This design was run with modified .lib files in place of the original ASAP7 PDK's. Gate delays, capacitances and power were changed (see the excerpt below), so these are not the results of the original ASAP7. The PDK's .lef, .gds and wire RC files are unchanged.

File: config.mk
export PLATFORM = asap7
export DESIGN_NAME = uart_tx_arbiter
export DESIGN_NICKNAME = d
export VERILOG_FILES = /design/src/rtl/uart_pkg.sv /design/src/rtl/rr_picker.sv /design/src/rtl/uart_tx_arbiter.sv
export SDC_FILE = /design/constraint.sdc
export NUM_CORES = 1
export LEC_CHECK = 0
export ABC_AREA = 0
export BC_NLDM_LIB_FILES = /design/modified/asap7sc7p5t_AO_RVT_FF_nldm_211120.lib /design/modified/asap7sc7p5t_INVBUF_RVT_FF_nldm_220122.lib /design/modified/asap7sc7p5t_OA_RVT_FF_nldm_211120.lib /design/modified/asap7sc7p5t_SIMPLE_RVT_FF_nldm_211120.lib /design/modified/asap7sc7p5t_SEQ_RVT_FF_nldm_220123.lib
export BUFFER_PORTS_ARGS = -buffer_cell BUFx2_ASAP7_75t_R
export CORE_MARGIN = 1
export CORE_UTILIZATION = 40
export CORNER = BC
export DETAILED_ROUTE_END_ITERATION = 6
export GPL_TIMING_DRIVEN = 1
export PLACE_DENSITY_LB_ADDON = 0.05
export SYNTH_ARGS = -nofsm -noshare
export SYNTH_HDL_FRONTEND = slang
export SYNTH_HIERARCHICAL = 1
export SYNTH_MINIMUM_KEEP_SIZE = 0
export SYNTH_SLANG_ARGS = --single-unit
File: constraint.sdc
# times in ps, capacitances in fF
create_clock -name clk -period 400 [get_ports clk]
set_clock_uncertainty 15 [all_clocks]
set_input_delay 80 -clock clk [delete_from_list [all_inputs] [get_ports clk]]
set_output_delay 80 -clock clk [all_outputs]
set_load 1 [all_outputs]
File: src/rtl/uart_pkg.sv
// ---------------------------------------------------------------------------
// uart_pkg
//   Shared types and constants for the UART transmit arbiter slice.
//   arb_state_t : arbiter FSM states, one per phase of moving a byte
//                 from a requester into the UART transmitter.
//   UART_DATA_W : width of one UART payload byte.
// ---------------------------------------------------------------------------
package uart_pkg;

   localparam int UART_DATA_W = 8;

   typedef enum logic [2:0] {
      IDLE      = 3'd0,
      LOAD      = 3'd1,
      START     = 3'd2,
      WAIT_ACK  = 3'd3,
      WAIT_DONE = 3'd4,
      RELEASE   = 3'd5
   } arb_state_t;

endpackage

File: src/rtl/rr_picker.sv
// ---------------------------------------------------------------------------
// rr_picker
//   Combinational round-robin priority encoder. Returns the first set bit
//   of req_i, searching from position ptr_i upwards and wrapping modulo
//   N_REQ.
//   req_i  : request vector
//   ptr_i  : position with highest priority (must be < N_REQ)
//   pick_o : one-hot winner, all zero when req_i is zero
//   idx_o  : index of the winner (zero when req_i is zero)
// ---------------------------------------------------------------------------
module rr_picker #(
   parameter int N_REQ = 3,
   parameter int IDX_W = $clog2(N_REQ)
) (
   input  logic [N_REQ-1:0] req_i,
   input  logic [IDX_W-1:0] ptr_i,
   output logic [N_REQ-1:0] pick_o,
   output logic [IDX_W-1:0] idx_o
);

   logic [N_REQ-1:0] rot;
   logic [IDX_W:0]   sum;

   always_comb begin
      // Rotate so that ptr_i lands on bit 0; the lowest set bit of rot is
      // then the winner, and its offset is added back to ptr_i.
      rot = N_REQ'({req_i, req_i} >> ptr_i);
      sum = '0;
      for (int k = N_REQ - 1; k >= 0; k--) begin
         if (rot[k]) begin
            sum = {1'b0, ptr_i} + (IDX_W+1)'(k);
         end
      end
      if (sum >= (IDX_W+1)'(N_REQ)) begin
         sum = sum - (IDX_W+1)'(N_REQ);
      end
      idx_o  = sum[IDX_W-1:0];
      pick_o = (|req_i) ? (N_REQ'(1) << idx_o) : '0;
   end

endmodule

File: src/rtl/uart_tx_arbiter.sv
// ---------------------------------------------------------------------------
// uart_tx_arbiter
//   Shares one UART transmitter among N_REQ byte-stream requesters with
//   packet-granular round-robin arbitration. The owner keeps the
//   transmitter until a byte flagged last has been sent.
//
//   Requester handshake: requester i offers a byte by holding req_valid[i]
//   with req_data/req_last stable; the byte is consumed on the clock edge
//   at which req_ready[i] is high (req_ready is only ever high for the
//   current owner, during LOAD, and only while its req_valid is high).
//
//   Ports
//   clk, rst        : clock, synchronous active-low reset
//   req_valid/data/last, req_ready : per-requester byte interface
//   tx_start, tx_data, tx_busy     : UART transmitter interface
//   grant           : one-hot current owner, zero when idle
//   err_timeout     : sticky, tx_busy did not rise after a tx_start
//   state_o         : FSM state (debug)
//   rr_ptr_o        : round-robin pointer (debug)
// ---------------------------------------------------------------------------
module uart_tx_arbiter
   import uart_pkg::*;
#(
   parameter int N_REQ       = 3,
   parameter int ACK_TIMEOUT = 16
) (
   input  logic                         clk,
   input  logic                         rst,
   input  logic [N_REQ-1:0]             req_valid,
   input  logic [UART_DATA_W*N_REQ-1:0] req_data,
   input  logic [N_REQ-1:0]             req_last,
   output logic [N_REQ-1:0]             req_ready,
   output logic                         tx_start,
   output logic [UART_DATA_W-1:0]       tx_data,
   input  logic                         tx_busy,
   output logic [N_REQ-1:0]             grant,
   output logic                         err_timeout,
   output logic [2:0]                   state_o,
   output logic [$clog2(N_REQ)-1:0]     rr_ptr_o
);

   localparam int IDX_W = $clog2(N_REQ);
   localparam int CNT_W = (ACK_TIMEOUT > 2) ? $clog2(ACK_TIMEOUT) : 1;

   arb_state_t             state_q, state_d;
   logic [IDX_W-1:0]       owner_q, owner_d;
   logic [N_REQ-1:0]       grant_q, grant_d;
   logic [IDX_W-1:0]       rr_ptr_q, rr_ptr_d;
   logic [UART_DATA_W-1:0] data_q, data_d;
   logic                   last_q, last_d;
   logic [CNT_W-1:0]       cnt_q, cnt_d;
   logic                   err_q, err_d;

   logic [N_REQ-1:0]       pick;
   logic [IDX_W-1:0]       pick_idx;
   logic [UART_DATA_W-1:0] owner_data;
   logic                   owner_last;
   logic                   owner_valid;
   logic [IDX_W-1:0]       next_ptr;

   rr_picker #(
      .N_REQ (N_REQ),
      .IDX_W (IDX_W)
   ) u_picker (
      .req_i  (req_valid),
      .ptr_i  (rr_ptr_q),
      .pick_o (pick),
      .idx_o  (pick_idx)
   );

   // Byte lane of the current owner.
   always_comb begin
      owner_data  = '0;
      owner_last  = 1'b0;
      owner_valid = 1'b0;
      for (int i = 0; i < N_REQ; i++) begin
         if (owner_q == IDX_W'(i)) begin
            owner_data  = req_data[UART_DATA_W*i +: UART_DATA_W];
            owner_last  = req_last[i];
            owner_valid = req_valid[i];
         end
      end
   end

   // Priority moves to the requester after the one just served.
   assign next_ptr = (owner_q == IDX_W'(N_REQ - 1)) ? '0 : owner_q + IDX_W'(1);

   always_comb begin
      state_d   = state_q;
      owner_d   = owner_q;
      grant_d   = grant_q;
      rr_ptr_d  = rr_ptr_q;
      data_d    = data_q;
      last_d    = last_q;
      cnt_d     = cnt_q;
      err_d     = err_q;
      req_ready = '0;
      tx_start  = 1'b0;
      case (state_q)
         IDLE: begin
            if (|req_valid) begin
               owner_d = pick_idx;
               grant_d = pick;
               state_d = LOAD;
            end
         end
         LOAD: begin
            // Grant is held while the owner stalls between bytes.
            if (owner_valid) begin
               data_d    = owner_data;
               last_d    = owner_last;
               req_ready = grant_q;
               state_d   = START;
            end
         end
         START: begin
            tx_start = 1'b1;
            cnt_d    = '0;
            state_d  = WAIT_ACK;
         end
         WAIT_ACK: begin
            if (tx_busy) begin
               state_d = WAIT_DONE;
            end else if (cnt_q == CNT_W'(ACK_TIMEOUT - 2)) begin
               // The counter would reach ACK_TIMEOUT-1 this cycle, so
               // err_timeout rises ACK_TIMEOUT cycles after tx_start.
               err_d    = 1'b1;
               grant_d  = '0;
               rr_ptr_d = next_ptr;
               state_d  = IDLE;
            end else begin
               cnt_d = cnt_q + CNT_W'(1);
            end
         end
         WAIT_DONE: begin
            if (!tx_busy) begin
               state_d = last_q ? RELEASE : LOAD;
            end
         end
         RELEASE: begin
            grant_d  = '0;
            rr_ptr_d = next_ptr;
            state_d  = IDLE;
         end
         default: begin
            state_d = IDLE;
         end
      endcase
   end

   always_ff @(posedge clk) begin
      if (!rst) begin
         state_q  <= IDLE;
         owner_q  <= '0;
         grant_q  <= '0;
         rr_ptr_q <= '0;
         data_q   <= '0;
         last_q   <= 1'b0;
         cnt_q    <= '0;
         err_q    <= 1'b0;
      end else begin
         state_q  <= state_d;
         owner_q  <= owner_d;
         grant_q  <= grant_d;
         rr_ptr_q <= rr_ptr_d;
         data_q   <= data_d;
         last_q   <= last_d;
         cnt_q    <= cnt_d;
         err_q    <= err_d;
      end
   end

   assign tx_data     = data_q;
   assign grant       = grant_q;
   assign err_timeout = err_q;
   assign state_o     = state_q;
   assign rr_ptr_o    = rr_ptr_q;

endmodule

File: asap7_excerpts/config.mk
# Excerpt of asap7/config.mk
# The design's config.mk overrides what is set with ?=.
export DONT_USE_CELLS          = *x1p*_ASAP7* *xp*_ASAP7*
export DONT_USE_CELLS          += SDF* ICG*
export PLACE_DENSITY ?= 0.60
export MIN_ROUTING_LAYER       ?= M2
export MIN_CLK_ROUTING_LAYER   ?= M4
export MAX_ROUTING_LAYER       ?= M7
File: asap7_excerpts/tech.lef
# Excerpt of asap7/lef/asap7_tech_1x_201209.lef
LAYER M2
  TYPE ROUTING ;
  DIRECTION HORIZONTAL ;
  WIDTH 0.018 ;
  PITCH 0.045 0.036 ;
END M2
LAYER M3
  TYPE ROUTING ;
  DIRECTION VERTICAL ;
  PITCH 0.036 ;
  WIDTH 0.018 ;
END M3
LAYER M4
  TYPE ROUTING ;
  DIRECTION HORIZONTAL ;
  PITCH 0.048 ;
  WIDTH 0.024 ;
END M4
LAYER M5
  TYPE ROUTING ;
  DIRECTION VERTICAL ;
  PITCH 0.048 ;
  WIDTH 0.024 ;
END M5
LAYER M6
  TYPE ROUTING ;
  DIRECTION HORIZONTAL ;
  PITCH 0.064 ;
  WIDTH 0.032 ;
END M6
LAYER M7
  TYPE ROUTING ;
  DIRECTION VERTICAL ;
  PITCH 0.064 ;
  WIDTH 0.032 ;
  TYPE ROUTING ;
  DIRECTION VERTICAL ;
END M7
# Excerpt of asap7/lef/asap7sc7p5t_28_R_1x_220121a.lef
SITE asap7sc7p5t
  CLASS CORE ;
  SIZE 0.054 BY 0.270 ;
END asap7sc7p5t
File: asap7_excerpts/setRC.tcl
# Excerpt of asap7/setRC.tcl
# Resistance in kohm and capacitance in fF, per um of wire. Final timing uses extracted values instead.
set_layer_rc -layer M2 -resistance 4.62311E-02 -capacitance 1.84542E-01
set_layer_rc -layer M3 -resistance 3.63251E-02 -capacitance 1.53955E-01
set_layer_rc -layer M4 -resistance 2.03083E-02 -capacitance 1.89434E-01
set_layer_rc -layer M5 -resistance 1.93005E-02 -capacitance 1.71593E-01
set_layer_rc -layer M6 -resistance 1.18619E-02 -capacitance 1.76146E-01
set_layer_rc -layer M7 -resistance 1.25311E-02 -capacitance 1.47030E-01
set_wire_rc -signal -resistance 3.23151E-02 -capacitance 1.73323E-01
set_wire_rc -clock -resistance 5.13971E-02 -capacitance 1.44549E-01
File: asap7_excerpts/modified/cells.lib
/* Modified .lib (not the original ASAP7 values) */
/* An excerpt, not the whole library; the values are the modified ones that the flow read. It holds,
   for a selection of cell families, the type with the most instances after synthesis of the first
   run. It also covers part of the worst setup path after synthesis of the first run. Delay tables
   are given for some arcs of that path, cut to the rows and columns near its slews and loads. Where
   several tables fit an arc's edges, the slowest sets its delay; tables that set no delay on this
   path are left out. The other tables are samples, cut to their first index points. All files have
   the units and conditions of the first. Everything else is left out. */
/* /design/modified/asap7sc7p5t_AO_RVT_FF_nldm_211120.lib (modified) */
library (asap7sc7p5t_AO_RVT_FF_nldm_211120) {
  delay_model : table_lookup;
  capacitive_load_unit (1,ff);
  leakage_power_unit : "1pW";
  time_unit : "1ps";
  voltage_unit : "1V";
  nom_voltage : 0.77;
  lu_table_template (delay_template_7x7_x1) {
    variable_1 : input_net_transition;
    variable_2 : total_output_net_capacitance;
  }
  power_lut_template (power_template_7x7_x1) {
    variable_1 : input_transition_time;
    variable_2 : total_output_net_capacitance;
  }
  cell (AO21x1_ASAP7_75t_R) {
    area : 0.08748;
    leakage_power () {
      value : 139.426;
    }
    pin (Y) {
      direction : output;
      function : "(A1 * A2) + (B)";
      max_capacitance : 46.08;
      internal_power () {
        related_pin : "B";
        when : "(!A1 * !A2)";
        rise_power (power_template_7x7_x1) {
          index_1 ("5, 10, 20");
          index_2 ("0.72, 1.44, 2.88");
          values ( \
            "0.10837, 0.113468, 0.117889", \
            "0.103166, 0.107361, 0.111938", \
            "0.10012, 0.103922, 0.108755" \
          );
        }
      }
    }
    pin (A1) {
      direction : input;
      capacitance : 0.589008;
      rise_capacitance : 0.589008;
      fall_capacitance : 0.581017;
    }
    pin (A2) {
      direction : input;
      capacitance : 0.602464;
      rise_capacitance : 0.602464;
      fall_capacitance : 0.602301;
    }
    pin (B) {
      direction : input;
      capacitance : 0.60274;
      rise_capacitance : 0.595477;
      fall_capacitance : 0.60274;
    }
  }
  cell (AOI211x1_ASAP7_75t_R) {
    area : 0.17496;
    pin (Y) {
      direction : output;
      function : "(!A1 * !B * !C) + (!A2 * !B * !C)";
      max_capacitance : 46.08;
      timing () {
        related_pin : "B";
        timing_sense : negative_unate;
        timing_type : combinational;
        when : "(!A1 * A2 * !C)";
        cell_rise (delay_template_7x7_x1) {
          index_1 ("10, 20");
          index_2 ("0.72, 1.44, 2.88");
          values ( \
            "10.0658, 12.7653, 18.0679", \
            "11.8639, 14.898, 20.3164" \
          );
        }
      }
    }
    pin (A1) {
      direction : input;
      capacitance : 0.869981;
      rise_capacitance : 0.861745;
      fall_capacitance : 0.869981;
    }
    pin (A2) {
      direction : input;
      capacitance : 0.94715;
      rise_capacitance : 0.932128;
      fall_capacitance : 0.94715;
    }
    pin (B) {
      direction : input;
      capacitance : 0.926319;
      rise_capacitance : 0.910824;
      fall_capacitance : 0.926319;
    }
    pin (C) {
      direction : input;
      capacitance : 1.0067;
      rise_capacitance : 1.0067;
      fall_capacitance : 1.00513;
    }
  }
}
/* /design/modified/asap7sc7p5t_INVBUF_RVT_FF_nldm_220122.lib (modified) */
library (asap7sc7p5t_INVBUF_RVT_FF_nldm_211120) {
  lu_table_template (delay_template_7x7_x1) {
    variable_1 : input_net_transition;
    variable_2 : total_output_net_capacitance;
  }
  cell (BUFx2_ASAP7_75t_R) {
    area : 0.0729;
    leakage_power () {
      value : 104.374;
    }
    pin (Y) {
      direction : output;
      function : "A";
      max_capacitance : 92.16;
      timing () {
        related_pin : "A";
        timing_sense : positive_unate;
        timing_type : combinational;
        cell_rise (delay_template_7x7_x1) {
          index_1 ("5, 10");
          index_2 ("1.44, 2.88");
          values ( \
            "12.448, 14.6914", \
            "13.9437, 16.1814" \
          );
        }
      }
    }
    pin (A) {
      direction : input;
      capacitance : 0.432782;
      rise_capacitance : 0.432782;
      fall_capacitance : 0.43253;
    }
  }
  cell (INVx1_ASAP7_75t_R) {
    area : 0.04374;
    leakage_power () {
      value : 34.5732;
    }
    pin (Y) {
      direction : output;
      function : "!A";
      max_capacitance : 46.08;
      timing () {
        related_pin : "A";
        timing_sense : negative_unate;
        timing_type : combinational;
        cell_rise (delay_template_7x7_x1) {
          index_1 ("5, 10");
          index_2 ("0.72, 1.44");
          values ( \
            "5.25102, 7.24765", \
            "6.74533, 8.94786" \
          );
        }
      }
    }
    pin (A) {
      direction : input;
      capacitance : 0.485438;
      rise_capacitance : 0.485411;
      fall_capacitance : 0.485438;
    }
  }
}
/* /design/modified/asap7sc7p5t_OA_RVT_FF_nldm_211120.lib (modified) */
library (asap7sc7p5t_OA_RVT_FF_nldm_211120) {
  lu_table_template (delay_template_7x7_x1) {
    variable_1 : input_net_transition;
    variable_2 : total_output_net_capacitance;
  }
  power_lut_template (power_template_7x7_x1) {
    variable_1 : input_transition_time;
    variable_2 : total_output_net_capacitance;
  }
  cell (OA211x2_ASAP7_75t_R) {
    area : 0.11664;
    leakage_power () {
      value : 176.891;
    }
    pin (Y) {
      direction : output;
      function : "(A1 * B * C) + (A2 * B * C)";
      max_capacitance : 92.16;
      timing () {
        related_pin : "B";
        timing_sense : positive_unate;
        timing_type : combinational;
        when : "(A1 * A2 * C)";
        cell_fall (delay_template_7x7_x1) {
          index_1 ("10, 20, 40");
          index_2 ("1.44, 2.88, 5.76, 11.52");
          values ( \
            "39.9171, 44.1442, 50.8821, 62.1506", \
            "44.5148, 48.748, 55.4885, 66.8356", \
            "54.7462, 58.9319, 65.6643, 76.9383" \
          );
        }
      }
      internal_power () {
        related_pin : "C";
        when : "(!A1 * A2 * B)";
        rise_power (power_template_7x7_x1) {
          index_1 ("5, 10, 20");
          index_2 ("1.44, 2.88, 5.76");
          values ( \
            "0.314432, 0.322652, 0.335304", \
            "0.311516, 0.319458, 0.332219", \
            "0.307897, 0.314607, 0.31852" \
          );
        }
      }
    }
    pin (A1) {
      direction : input;
      capacitance : 0.546578;
      rise_capacitance : 0.542005;
      fall_capacitance : 0.546578;
    }
    pin (A2) {
      direction : input;
      capacitance : 0.576123;
      rise_capacitance : 0.575768;
      fall_capacitance : 0.576123;
    }
    pin (B) {
      direction : input;
      capacitance : 0.441387;
      rise_capacitance : 0.441387;
      fall_capacitance : 0.434594;
    }
    pin (C) {
      direction : input;
      capacitance : 0.451734;
      rise_capacitance : 0.451734;
      fall_capacitance : 0.443533;
    }
  }
}
/* /design/modified/asap7sc7p5t_SIMPLE_RVT_FF_nldm_211120.lib (modified) */
library (asap7sc7p5t_SIMPLE_RVT_FF_nldm_250407) {
  lu_table_template (delay_template_7x7) {
    variable_1 : input_net_transition;
    variable_2 : total_output_net_capacitance;
  }
  cell (AND2x2_ASAP7_75t_R) {
    area : 0.08748;
    cell_leakage_power : 85.9061;
    leakage_power () {
      value : 85.9061;
    }
    pin (Y) {
      direction : output;
      function : "(A * B)";
      max_capacitance : 92.16;
      timing () {
        related_pin : "A";
        timing_sense : positive_unate;
        timing_type : combinational;
        cell_rise (delay_template_7x7) {
          index_1 ("5, 10, 20");
          index_2 ("1.44, 2.88");
          values ( \
            "13.3404, 15.6247", \
            "14.2309, 16.513", \
            "15.82, 18.1142" \
          );
        }
      }
    }
    pin (A) {
      direction : input;
      capacitance : 0.565527;
      rise_capacitance : 0.565527;
      fall_capacitance : 0.554236;
    }
    pin (B) {
      direction : input;
      capacitance : 0.577011;
      rise_capacitance : 0.576139;
      fall_capacitance : 0.577011;
    }
  }
  cell (NAND2x1_ASAP7_75t_R) {
    area : 0.08748;
    cell_leakage_power : 75.9437;
    leakage_power () {
      value : 75.9437;
    }
    pin (Y) {
      direction : output;
      function : "(!A) + (!B)";
      max_capacitance : 46.08;
      timing () {
        related_pin : "A";
        timing_sense : negative_unate;
        timing_type : combinational;
        cell_rise (delay_template_7x7) {
          index_1 ("5, 10, 20");
          index_2 ("0.72, 1.44, 2.88");
          values ( \
            "7.91004, 9.95234, 13.9223", \
            "9.58186, 11.6364, 15.6333", \
            "12.5402, 14.9847, 19.1393" \
          );
        }
      }
    }
    pin (A) {
      direction : input;
      capacitance : 0.798445;
      rise_capacitance : 0.798445;
      fall_capacitance : 0.773529;
    }
    pin (B) {
      direction : input;
      capacitance : 0.799607;
      rise_capacitance : 0.798416;
      fall_capacitance : 0.799607;
    }
  }
  cell (NOR2x1_ASAP7_75t_R) {
    area : 0.08748;
    cell_leakage_power : 71.5617;
    leakage_power () {
      value : 71.5617;
    }
    pin (Y) {
      direction : output;
      function : "(!A * !B)";
      max_capacitance : 46.08;
      timing () {
        related_pin : "A";
        timing_sense : negative_unate;
        timing_type : combinational;
        cell_rise (delay_template_7x7) {
          index_1 ("5, 10, 20");
          index_2 ("0.72, 1.44");
          values ( \
            "9.88478, 12.6369", \
            "11.6603, 14.5002", \
            "13.9477, 17.3337" \
          );
        }
      }
    }
    pin (A) {
      direction : input;
      capacitance : 1.08944;
      rise_capacitance : 1.05275;
      fall_capacitance : 1.08944;
    }
    pin (B) {
      direction : input;
      capacitance : 1.10419;
      rise_capacitance : 1.10419;
      fall_capacitance : 1.10223;
    }
  }
  cell (OR3x1_ASAP7_75t_R) {
    area : 0.08748;
    pin (Y) {
      direction : output;
      function : "(A) + (B) + (C)";
      max_capacitance : 46.08;
      timing () {
        related_pin : "C";
        timing_sense : positive_unate;
        timing_type : combinational;
        cell_fall (delay_template_7x7) {
          index_1 ("10, 20, 40, 80");
          index_2 ("0.72, 1.44");
          values ( \
            "32.393, 36.4218", \
            "35.0663, 39.0765", \
            "39.0715, 43.2141", \
            "45.324, 49.636" \
          );
        }
      }
    }
    pin (A) {
      direction : input;
      capacitance : 0.614473;
      rise_capacitance : 0.614473;
      fall_capacitance : 0.613319;
    }
    pin (B) {
      direction : input;
      capacitance : 0.576396;
      rise_capacitance : 0.565372;
      fall_capacitance : 0.576396;
    }
    pin (C) {
      direction : input;
      capacitance : 0.607492;
      rise_capacitance : 0.595173;
      fall_capacitance : 0.607492;
    }
  }
  cell (OR3x2_ASAP7_75t_R) {
    area : 0.10206;
    cell_leakage_power : 106.624;
    leakage_power () {
      value : 106.624;
    }
    pin (Y) {
      direction : output;
      function : "(A) + (B) + (C)";
      max_capacitance : 92.16;
      timing () {
        related_pin : "C";
        timing_sense : positive_unate;
        timing_type : combinational;
        cell_fall (delay_template_7x7) {
          index_1 ("5, 10");
          index_2 ("2.88, 5.76, 11.52");
          values ( \
            "42.9426, 50.3463, 62.7984", \
            "44.3403, 51.742, 64.1967" \
          );
        }
      }
    }
    pin (A) {
      direction : input;
      capacitance : 0.615297;
      rise_capacitance : 0.615297;
      fall_capacitance : 0.614324;
    }
    pin (B) {
      direction : input;
      capacitance : 0.576346;
      rise_capacitance : 0.565214;
      fall_capacitance : 0.576346;
    }
    pin (C) {
      direction : input;
      capacitance : 0.604804;
      rise_capacitance : 0.592546;
      fall_capacitance : 0.604804;
    }
  }
  cell (XNOR2x2_ASAP7_75t_R) {
    area : 0.16038;
    cell_leakage_power : 132.754;
    leakage_power () {
      value : 132.754;
    }
    pin (Y) {
      direction : output;
      function : "(A * B) + (!A * !B)";
      max_capacitance : 92.16;
      timing () {
        related_pin : "A";
        timing_sense : non_unate;
        timing_type : combinational;
        cell_rise (delay_template_7x7) {
          index_1 ("5, 10");
          index_2 ("1.44, 2.88");
          values ( \
            "29.2368, 32.4338", \
            "30.8659, 34.0705" \
          );
        }
      }
    }
    pin (A) {
      direction : input;
      capacitance : 0.746746;
      rise_capacitance : 0.742323;
      fall_capacitance : 0.746746;
    }
    pin (B) {
      direction : input;
      capacitance : 0.699895;
      rise_capacitance : 0.699895;
      fall_capacitance : 0.63357;
    }
  }
}
/* /design/modified/asap7sc7p5t_SEQ_RVT_FF_nldm_220123.lib (modified) */
library (asap7sc7p5t_SEQ_RVT_FF_nldm_220123) {
  lu_table_template (delay_template_7x7) {
    variable_1 : input_net_transition;
    variable_2 : total_output_net_capacitance;
  }
  power_lut_template (passive_power_template_7x1) {
    variable_1 : input_transition_time;
  }
  cell (DFFHQNx1_ASAP7_75t_R) {
    area : 0.2916;
    leakage_power () {
      value : 265.228;
    }
    pin (QN) {
      direction : output;
      function : "IQN";
      max_capacitance : 46.08;
      timing () {
        related_pin : "CLK";
        timing_sense : non_unate;
        timing_type : rising_edge;
        cell_rise (delay_template_7x7) {
          index_1 ("5, 10, 20");
          index_2 ("0.72, 1.44");
          values ( \
            "47.2569, 51.9207", \
            "49.4589, 54.067", \
            "53.0484, 57.715" \
          );
        }
      }
    }
    pin (CLK) {
      direction : input;
      capacitance : 0.443708;
      rise_capacitance : 0.439832;
      fall_capacitance : 0.443708;
      internal_power () {
        when : "(!D * !QN)";
        fall_power (passive_power_template_7x1) {
          index_1 ("5, 10");
          values ( \
            "0.613148, 0.608199" \
          );
        }
      }
    }
    pin (D) {
      direction : input;
      capacitance : 0.528147;
      rise_capacitance : 0.528147;
      fall_capacitance : 0.526368;
    }
    ff (IQN,IQNN) {
      clocked_on : "CLK";
      next_state : "!D";
    }
  }
}
# results with the modified .lib
Cells and area after synthesis of the first run, for the excerpt's cell types
{ "synth_cells_by_type": {"columns": ["cell", "n", "total_area_um2"], "rows": [
  ["INVx1", 28, 1.225],
  ["AO21x1", 27, 2.362],
  ["DFFHQNx1", 24, 6.998],
  ["AND2x2", 20, 1.750],
  ["OA211x2", 17, 1.983],
  ["BUFx2", 10, 0.729],
  ["NAND2x1", 6, 0.525],
  ["NOR2x1", 5, 0.437],
  ["OR3x2", 4, 0.408],
  ["AOI211x1", 2, 0.350],
  ["OR3x1", 2, 0.175],
  ["XNOR2x2", 1, 0.160],
  ["types not in the excerpt (20)", 54, 6.124],
  ["total", 200, 23.226]
]} }

Worst setup path after synthesis of the first run, arc by arc
Ideal clock, no wire load.
{ "synth_launch": {"kind": "input port to flip-flop", "input_arrival_ps": 80.0} }
{ "synth_arcs": {"columns": ["cell", "pins", "edge_in_out", "input_slew_ps", "fanout", "load_cap_fF", "arc_delay_ps"], "rows": [
  ["OR3x2", "C to Y", "fall to fall", 0.0, 5, 3.10, 42.1],
  ["OR3x1", "C to Y", "fall to fall", 22.7, 2, 1.04, 37.4],
  ["OA211x2", "B to Y", "fall to fall", 16.1, 4, 4.11, 49.8],
  ["OA211x2", "B to Y", "fall to fall", 26.3, 1, 0.93, 46.2],
  ["AOI211x1", "B to Y", "fall to rise", 14.6, 1, 0.53, 10.1]
]} }
{ "synth_path_end": {"arrival_ps": 265.7, "required_ps": 365.1, "slack_ps": 99.5} }

# results with the modified .lib
==> results.cfg, run 1 <==
[timing]
finalHoldViolCount = 0
period_needed_ps = 342
fin_tns_setup_ps = 0
worstMarginPinSlew_ps = 115
finalSetupViolations = 0
fin_crit_sh_pct = 85.5
slew_headroom_pct = 64.1
rsz0062_at_grt = no
slew_viol_final = 0
max_freq_mhz = 2920

[logic_synthesis]
yosysTopAreaCell = DFFHQNx1
ys_warn_count = 33
synthTopCellsByArea = DFFHQNx1, AO21x1, OA211x2, AND2x2, AO22x1
yosysMostFrequentCell = INVx1
yosys.area.top_type_share_pct = 30.1
syn_area_sq_um = 23.2
syn_area_per_cell_sq_um = 0.116
synth_cell_types = 32
synth_nets = 233
seq_area_frac_synth_pct = 30.1
synth_common_cells = INVx1, AO21x1, DFFHQNx1, AND2x2, OA211x2
synthArstFlopShare_pct = 0
synth-seq-cells = 24
synth_cells = 200
ys.flop_type = DFFHQNx1

[clock_network]
root_buffer = BUFx2
cts.reportedPaths.clkPinSlew_ps = 25
clock_path_buffers = 2
cts_buffers = 3
hold_buffers = 0
clock-sinks = 24
post_cts_resized = 0
htreeDepth = 1
postCtsSetupRepairBufs = 0
cts_tree = done
clk_latency_ps = 33

[drt]
antenna_left = 0
vias = 1887
wl_m3_um = 221
drc_errors = 0
post_drt_wl_per_cell_um = 1.65
drt-pass1-iter-count = 2
drt-m2-wl_um = 195
vias_per_cell = 6.29
drt-initial-drc-count = 30
wl_m4_um = 35
top_layer = M5
routed_wl_um = 494

[die]
die_w_um = 9.62
ios = 54
initial_core_util_pct = 42.1
dieArea_sq_um = 92.5
die_h_um = 9.62
design.core.area_sq_um = 55.1
rows = 27

[final_layout]
synthToLayoutAreaGrowth_pct = 20.5
utilization_pct = 50.8
layout-drive-gt1-share_pct = 46.7
stdcell_area_sq_um = 28.0
diodes = 0
final_nets = 280

[place]
place_area_sq_um = 27.7
portBuffers = 53
routabilityCongestion = 0.516
dpl.hpwl_um = 390

[critical_path]
critical_path.max_stage_delay_ps = 88
crit_cells = 5
worst_ep_arrival_time_ps = 247
cp_max_fo = 16
cp.required_ps = 305
r2r_cells = 4
crit_path_top_delay_cell = DFFHQNx1
criticalPathCategory = register to output pin
cp_num_buf_inv = 1
critPathTopFamily = flip-flops
cp-start-kind = register
cp-end-kind = output pin
path_cells = AND2x2 > AO21x1 > AO22x1 > AND3x1 > BUFx2

[global_route]
grtUsageTotal_pct = 6.88
grt_max_degree = 29
grt-ovfl-total = 0
grt_pass1_wl_um = 801
grt_pass1_vias = 1801

[pwr]
ir_drop_mv = 2.76
combinationalPowerShare_pct = 64.2
p_per_area_nw_per_um2 = 17800
leakagePower_nw = 23.6
p_seq_share_pct = 28.1
power_switching_uw = 196
p_sw_share_pct = 39.4
p_int_uw = 301
clockPowerShare_pct = 7.8

[hold_path]
hold_depth = 2
hold_path_class = register to register

[run_status]
status = finished clean

[job]
maxCapViolations = 0
## kinds of logic (layout without fill, tap and decap cells)
logic type      Yosys count  count (layout)  share of synthesized area (%)
compound gates           72              72                           34.5
simple gates             57              57                           22.4
buf+inv                  45              91                           11.6
flops                    24              24                           30.1
xor+xnor                  2               2                           1.38
## worst min-delay path: stages, from the launching register on
cell	delay, ps
DFFHQNx1	52
BUFx3	19
AOI211x1	13
## registers in the layout, indices dropped and copies added, names as in the netlist
signal	cells
last_q	1
grant	3
rr_ptr_o	2
err_timeout	1
owner_q	2
state_o	3
tx_data	8
cnt_q	4
## metal layers
layer  vias to the layer above  global-route usage (%)
M2                         955                    14.5
M4                          40                    2.51
M5                           0                    3.67
M1                         792                       -
M6                           0                       0
M7                           -                       0
M3                         100                    13.1
## final timing paths
check	start	end	slack, ps
worst max-delay path	owner_q[1]$_SDFFE_PN0P_	req_ready[2]	58
worst min-delay path	state_o[2]$_SDFFE_PN0P_	state_o[2]$_SDFFE_PN0P_	50
worst max register to register	state_o[1]$_SDFFE_PN0P_	last_q$_SDFFE_PN0P_	100
worst min register to register	state_o[2]$_SDFFE_PN0P_	state_o[2]$_SDFFE_PN0P_	50
## final cells by class
cell class                      count  area [sq um]
Inverter                           31          1.47
Timing Repair Buffer               56          4.13
Sequential cell                    24          7.00
Multi-Input combinational cell    131          13.5
Clock inverter                      1        0.0583
Fill cell                         318          27.1
Clock buffer                        3         0.219
Tap cell                           54          1.57
## cells in the final DEF (no fill, tap or decap), types with 4 or more instances in the layout
cell / Yosys / routed
OA21x2: 7 / 7
AO22x1: 10 / 10
NOR2x1: 5 / 5
AND3x1: 11 / 11
OR3x2: 4 / 4
AND2x2: 20 / 20
OA211x2: 17 / 17
NAND2x1: 6 / 6
AND4x1: 4 / 4
AO21x1: 27 / 27
DFFHQNx1: 24 / 24
BUFx2: 10 / 56
INVx1: 28 / 28
## power groups by stage
stage	combinational [mW]	clock (mW)	sequential [mW]
final	0.319	0.0386	0.139
after global routing	0.336	0.0428	0.142
after CTS	0.321	0.0398	0.140
after detailed placement	0.320	0	0.143
after global placement	0.321	0	0.143
after floorplan	0.285	0	0.131
## metrics by stage
stage | setup slack, ps | hold WS (ps) | cells | total power, mW
4_1_cts | 54.9 | 51.1 | 300 | 0.501
6_report | 58.0 | 50.4 | 300 | 0.497
3_3_place_gp | 75.8 | 48.8 | 296 | 0.464
2_1_floorplan | 99.5 | 45.3 | 200 | 0.416
3_5_place_dp | 75.0 | 49.2 | 296 | 0.463
5_1_grt | 45.1 | 54.4 | 300 | 0.521
No activity file was read; power rests on OpenSTA's default activity.
==> inputs of run 2 (changes only) <==
- ABC_AREA: 0 -> 1
# results with the modified .lib
==> results.cfg, run 2 <==
[global_route]
grt_pass1_wl_um = 962
use_m4_pct = 1.47
grtUsageTotal_pct = 6.12
grt-ovfl-total = 0
busiest_layer = M2
grt_max_degree = 24
grt_util_m3_pct = 11.7
use_m2_pct = 14.2
grt_pass1_vias = 2140

[place]
place_inst = 368
place_area_sq_um = 36.0
routabilityCongestion = 0.557
place_ws_ps = 90.9
portBuffers = 53
dpl.hpwl_um = 469

[critical_path]
cp-start-kind = register
r2r_slack_ps = 123
worst_ep_arrival_time_ps = 246
crit_path_end = req_ready[1]
r2r_cells = 13
cp-end-kind = output pin
cp_max_fo = 12
r2r-end = grant[2]$_SDFFE_PN0P_
cp.required_ps = 305
startpoint = state_o[0]$_SDFFE_PN0P_
rr_startpoint = rr_ptr_o[0]$_SDFFE_PN0P_
criticalPathCategory = register to output pin

[clock_network]
clk_latency_ps = 33
clock_path_buffers = 2
root_buffer = BUFx2
cts_tree = done
cts_buffers = 3
hold_buffers = 0
post_cts_resized = 0
htreeDepth = 1
clock-sinks = 24
cts.reportedPaths.clkPinSlew_ps = 27
postCtsSetupRepairBufs = 0

[die]
die_w_um = 10.9
rows = 32
design.core.area_sq_um = 76.5
die_h_um = 10.9
initial_core_util_pct = 41.3
ios = 54
dieArea_sq_um = 118

[timing]
slew_headroom_pct = 50.5
fin_crit_sh_pct = 85.3
rsz0062_at_grt = no
period_needed_ps = 341
hold_ws_ps = 32.5
max_freq_mhz = 2930
worstMarginPinSlew_ps = 158
fin_tns_setup_ps = 0
finalHoldViolCount = 0
layout_setup_ws_ps = 58.8
finalSetupViolations = 0
slew_viol_final = 0

[pwr]
clockPowerShare_pct = 11.9
p_int_uw = 187
power_switching_uw = 146
leakagePower_nw = 29.0
ir_drop_mv = 2.22
p_sw_share_pct = 43.8
combinationalPowerShare_pct = 55.1
p_total_uw = 333
p_per_area_nw_per_um2 = 9190
p_seq_share_pct = 32.9

[final_layout]
fillers = 452
stdcell_area_sq_um = 36.2
largest_reg_flops = 8
layout-drive-gt1-share_pct = 37.0
final_nets = 342
diodes = 0
fin_cells = 372
utilization_pct = 47.4
mostFrequentLayoutCell = BUFx2
most-common-layout-cells = BUFx2, AOI21x1, INVx1
synthToLayoutAreaGrowth_pct = 14.8

[logic_synthesis]
synth_cell_types = 34
synth_cells = 261
synth_common_cells = AOI21x1, INVx1, NAND2x1, DFFHQNx1, AO21x1
synthTopCellsByArea = DFFHQNx1, AOI21x1, NAND2x1, NAND2x2, NAND3x1
synth-seq-cells = 24
yosys.area.top_type_share_pct = 22.2
syn_area_sq_um = 31.6
synthArstFlopShare_pct = 0
yosysMostFrequentCell = AOI21x1
syn_area_per_cell_sq_um = 0.121
yosysTopAreaCell = DFFHQNx1
ys.flop_type = DFFHQNx1
seq_area_frac_synth_pct = 22.2
ys_warn_count = 33
synth_nets = 294

[drt]
vias = 2131
antenna_left = 0
routed_wl_um = 569
drt-pass1-iter-count = 2
post_drt_wl_per_cell_um = 1.53
drt-initial-drc-count = 33
drc_errors = 0
vias_per_cell = 5.73

[hold_path]
hold_path_class = register to register

[job]
maxCapViolations = 0

[run_status]
status = finished clean
[run 2: cell types whose count changed after synthesis, sizes merged, moves of 5 or more]
cell / change
AND2: -12
OA21: -7
AO21: -8
AOI21: +38
OA211: -17
OR3: -5
INV: +29
NAND3: +16
NAND2: +47
[run 2: logic make-up (layout without fill, tap and decap cells)]
group / Yosys count / after routing / share of synthesized area [%]
AOI/OAI and AO/OA: 72 / 72 / 26.7
buffers and inverters: 70 / 117 / 15.0
DFF: 24 / 24 / 22.2
xor gates and xnor gates: 3 / 3 / 1.57
and+or+nand+nor: 92 / 92 / 34.6
[run 2: worst min-delay path by stage]
stage,startpoint,to,slack [ps],depth (start not counted)
floorplan,err_timeout$_SDFFE_PN0P_,err_timeout$_SDFFE_PN0P_,30,1
global placement,err_timeout$_SDFFE_PN0P_,err_timeout$_SDFFE_PN0P_,32,1
detailed placement,err_timeout$_SDFFE_PN0P_,err_timeout$_SDFFE_PN0P_,32,1
CTS,err_timeout$_SDFFE_PN0P_,err_timeout$_SDFFE_PN0P_,33,1
global route,err_timeout$_SDFFE_PN0P_,err_timeout$_SDFFE_PN0P_,35,1
finish,err_timeout$_SDFFE_PN0P_,err_timeout$_SDFFE_PN0P_,33,1
[run 2: area by class of cell]
cell class | count | area (sq um) | area share, %
inverter | 60 | 3.38 | 9.33
multi-input combinational | 167 | 19.9 | 54.8
tap | 64 | 1.87 | 5.15
sequential | 24 | 7.00 | 19.3
clock inverter | 1 | 0.0583 | 0.161
timing repair buffer | 53 | 3.86 | 10.7
clock buffer | 3 | 0.219 | 0.603
[run 2: routing by layer]
metal,wire (um),vias up
M4,34,31
M1,-,919
M5,28,0
M2,242,1105
M7,0,-
M3,264,76
M6,0,0
[run 2: worst max-delay path, cell delays in order, from the launching register on]
cell	delay [ps]
DFFHQNx1	85
INVx8	9
NAND2x1	9
INVx1	8
NAND2x1	9
INVx1	17
NAND2x2	23
INVx4	19
NAND2x1	13
INVx2	5
BUFx2	12
[run 2: power by group through the flow]
stage / combinational [mW] / clock [mW] / sequential [mW]
2_1_floorplan: 0.172 / 0 / 0.104
3_3_place_gp: 0.186 / 0 / 0.113
3_5_place_dp: 0.186 / 0 / 0.113
4_1_cts: 0.187 / 0.0409 / 0.110
5_1_grt: 0.196 / 0.0431 / 0.111
6_report: 0.184 / 0.0398 / 0.110
==> inputs of run 3 (changes only) <==
- CORE_UTILIZATION: 40 -> 50
# results with the modified .lib
==> results.cfg, run 3 (synthesis results as in run 2) <==
[run_status]
status = finished clean

[critical_path]
cp.required_ps = 305
r2r_slack_ps = 124
cp-end-kind = output pin
critPathTopFamily = flip-flops
cp_max_fo = 12
r2r_cells = 13
r2r-end = grant[2]$_SDFFE_PN0P_
cp_num_buf_inv = 6
path_cells = INVx8 > NAND2x1 > INVx1 > NAND2x1 > INVx1 > NAND2x2 > INVx4 > NAND2x1 > INVx2 > BUFx2
crit_path_top_delay_cell = DFFHQNx1
crit_cells = 10
critical_path.max_stage_delay_ps = 87
cp-start-kind = register
crit_top_cell = NAND2x1
rr_startpoint = rr_ptr_o[0]$_SDFFE_PN0P_
criticalPathCategory = register to output pin
worst_ep_arrival_time_ps = 246

[place]
dpl.hpwl_um = 450
routabilityCongestion = 0.550
place_area_sq_um = 35.8
place_ws_ps = 91.3
portBuffers = 53

[die]
rows = 29
dieArea_sq_um = 98.9
die_h_um = 9.95
design.core.area_sq_um = 61.7
initial_core_util_pct = 51.2
die_w_um = 9.95
ios = 54

[global_route]
grt-ovfl-total = 0
grtUsageTotal_pct = 6.79
grt_max_degree = 24
grt_pass1_vias = 2105
grt_pass1_wl_um = 880

[clock_network]
clk_latency_ps = 34
clock_path_buffers = 2
cts_buffers = 3
post_cts_resized = 0
cts_tree = done
root_buffer = BUFx2
postCtsSetupRepairBufs = 0
htreeDepth = 1
cts.reportedPaths.clkPinSlew_ps = 28
clock-sinks = 24
hold_buffers = 0

[final_layout]
largest_reg_flops = 8
final_nets = 342
stdcell_area_sq_um = 36.1
diodes = 0
most-common-layout-cells = BUFx2, AOI21x1, INVx1
synthToLayoutAreaGrowth_pct = 14.2
utilization_pct = 58.4
mostFrequentLayoutCell = BUFx2
layout-drive-gt1-share_pct = 37.0

[hold_path]
hold_end = err_timeout$_SDFFE_PN0P_
hold_path_class = register to register
worstHoldStart = err_timeout$_SDFFE_PN0P_
hold_depth = 1

[timing]
fin_tns_setup_ps = 0
finalHoldViolCount = 0
layout_setup_ws_ps = 58.5
worstMarginPinSlew_ps = 154
slew_viol_final = 0
fin_crit_sh_pct = 85.4
slew_headroom_pct = 52.0
period_needed_ps = 341
finalSetupViolations = 0
max_freq_mhz = 2930
rsz0062_at_grt = no

[drt]
post_drt_wl_per_cell_um = 1.45
drt-pass1-iter-count = 3
wl_m4_um = 30
top_layer = M5
drt-initial-drc-count = 6
drc_errors = 0
vias_per_cell = 5.83
wl_m3_um = 259
drt-m2-wl_um = 215
routed_wl_um = 531
antenna_left = 0
vias = 2135

[pwr]
ir_drop_mv = 2.06
leakagePower_nw = 29.0
p_per_area_nw_per_um2 = 9230

[job]
maxCapViolations = 0
[run 3: layout make-up]
| class | count | area, sq um |
|---|---|---|
| well taps | 58 | 1.69 |
| fillers | 383 | 25.7 |
| clock buffers | 3 | 0.219 |
| repair buffers | 53 | 3.86 |
| clock inverters | 1 | 0.0583 |
| multi-input cells | 167 | 19.9 |
| flip-flops and latches | 24 | 7.00 |
| inverters | 60 | 3.38 |
[run 3: worst max-delay path by stage]
stage | start | slack, ps | endpoint
global placement | req_valid[0] | 93 | req_ready[1]
finish | state_o[0]$_SDFFE_PN0P_ | 59 | req_ready[1]
floorplan | req_valid[0] | 136 | req_ready[1]
detailed placement | req_valid[0] | 91 | req_ready[1]
global route | state_o[0]$_SDFFE_PN0P_ | 48 | req_ready[1]
CTS | state_o[0]$_SDFFE_PN0P_ | 58 | req_ready[1]
[run 3: per-layer routing]
layer / global-route usage, % / vias to the layer above
M1: - / 918
M2: 15.0 / 1110
M3: 13.7 / 74
M4: 1.82 / 33
M5: 2.42 / 0
M6: 0 / 0
M7: 0 / -
[run 3: stage by stage]
step                      std cells  power (mW)  hold WS, ps
after floorplan                 261       0.276         29.9
after global placement          362       0.298         31.8
after detailed placement        362       0.298         31.7
after CTS                       366       0.337         34.2
after global routing            366       0.349         35.2
final                           366       0.333         34.5
[run 3: power breakdown]
| group | internal, mW | switching [mW] | leakage [nW] |
|---|---|---|---|
| sequential | 0.0955 | 0.0140 | 6.89 |
| clock | 0.0145 | 0.0258 | 0.191 |
| combinational | 0.0773 | 0.106 | 21.9 |
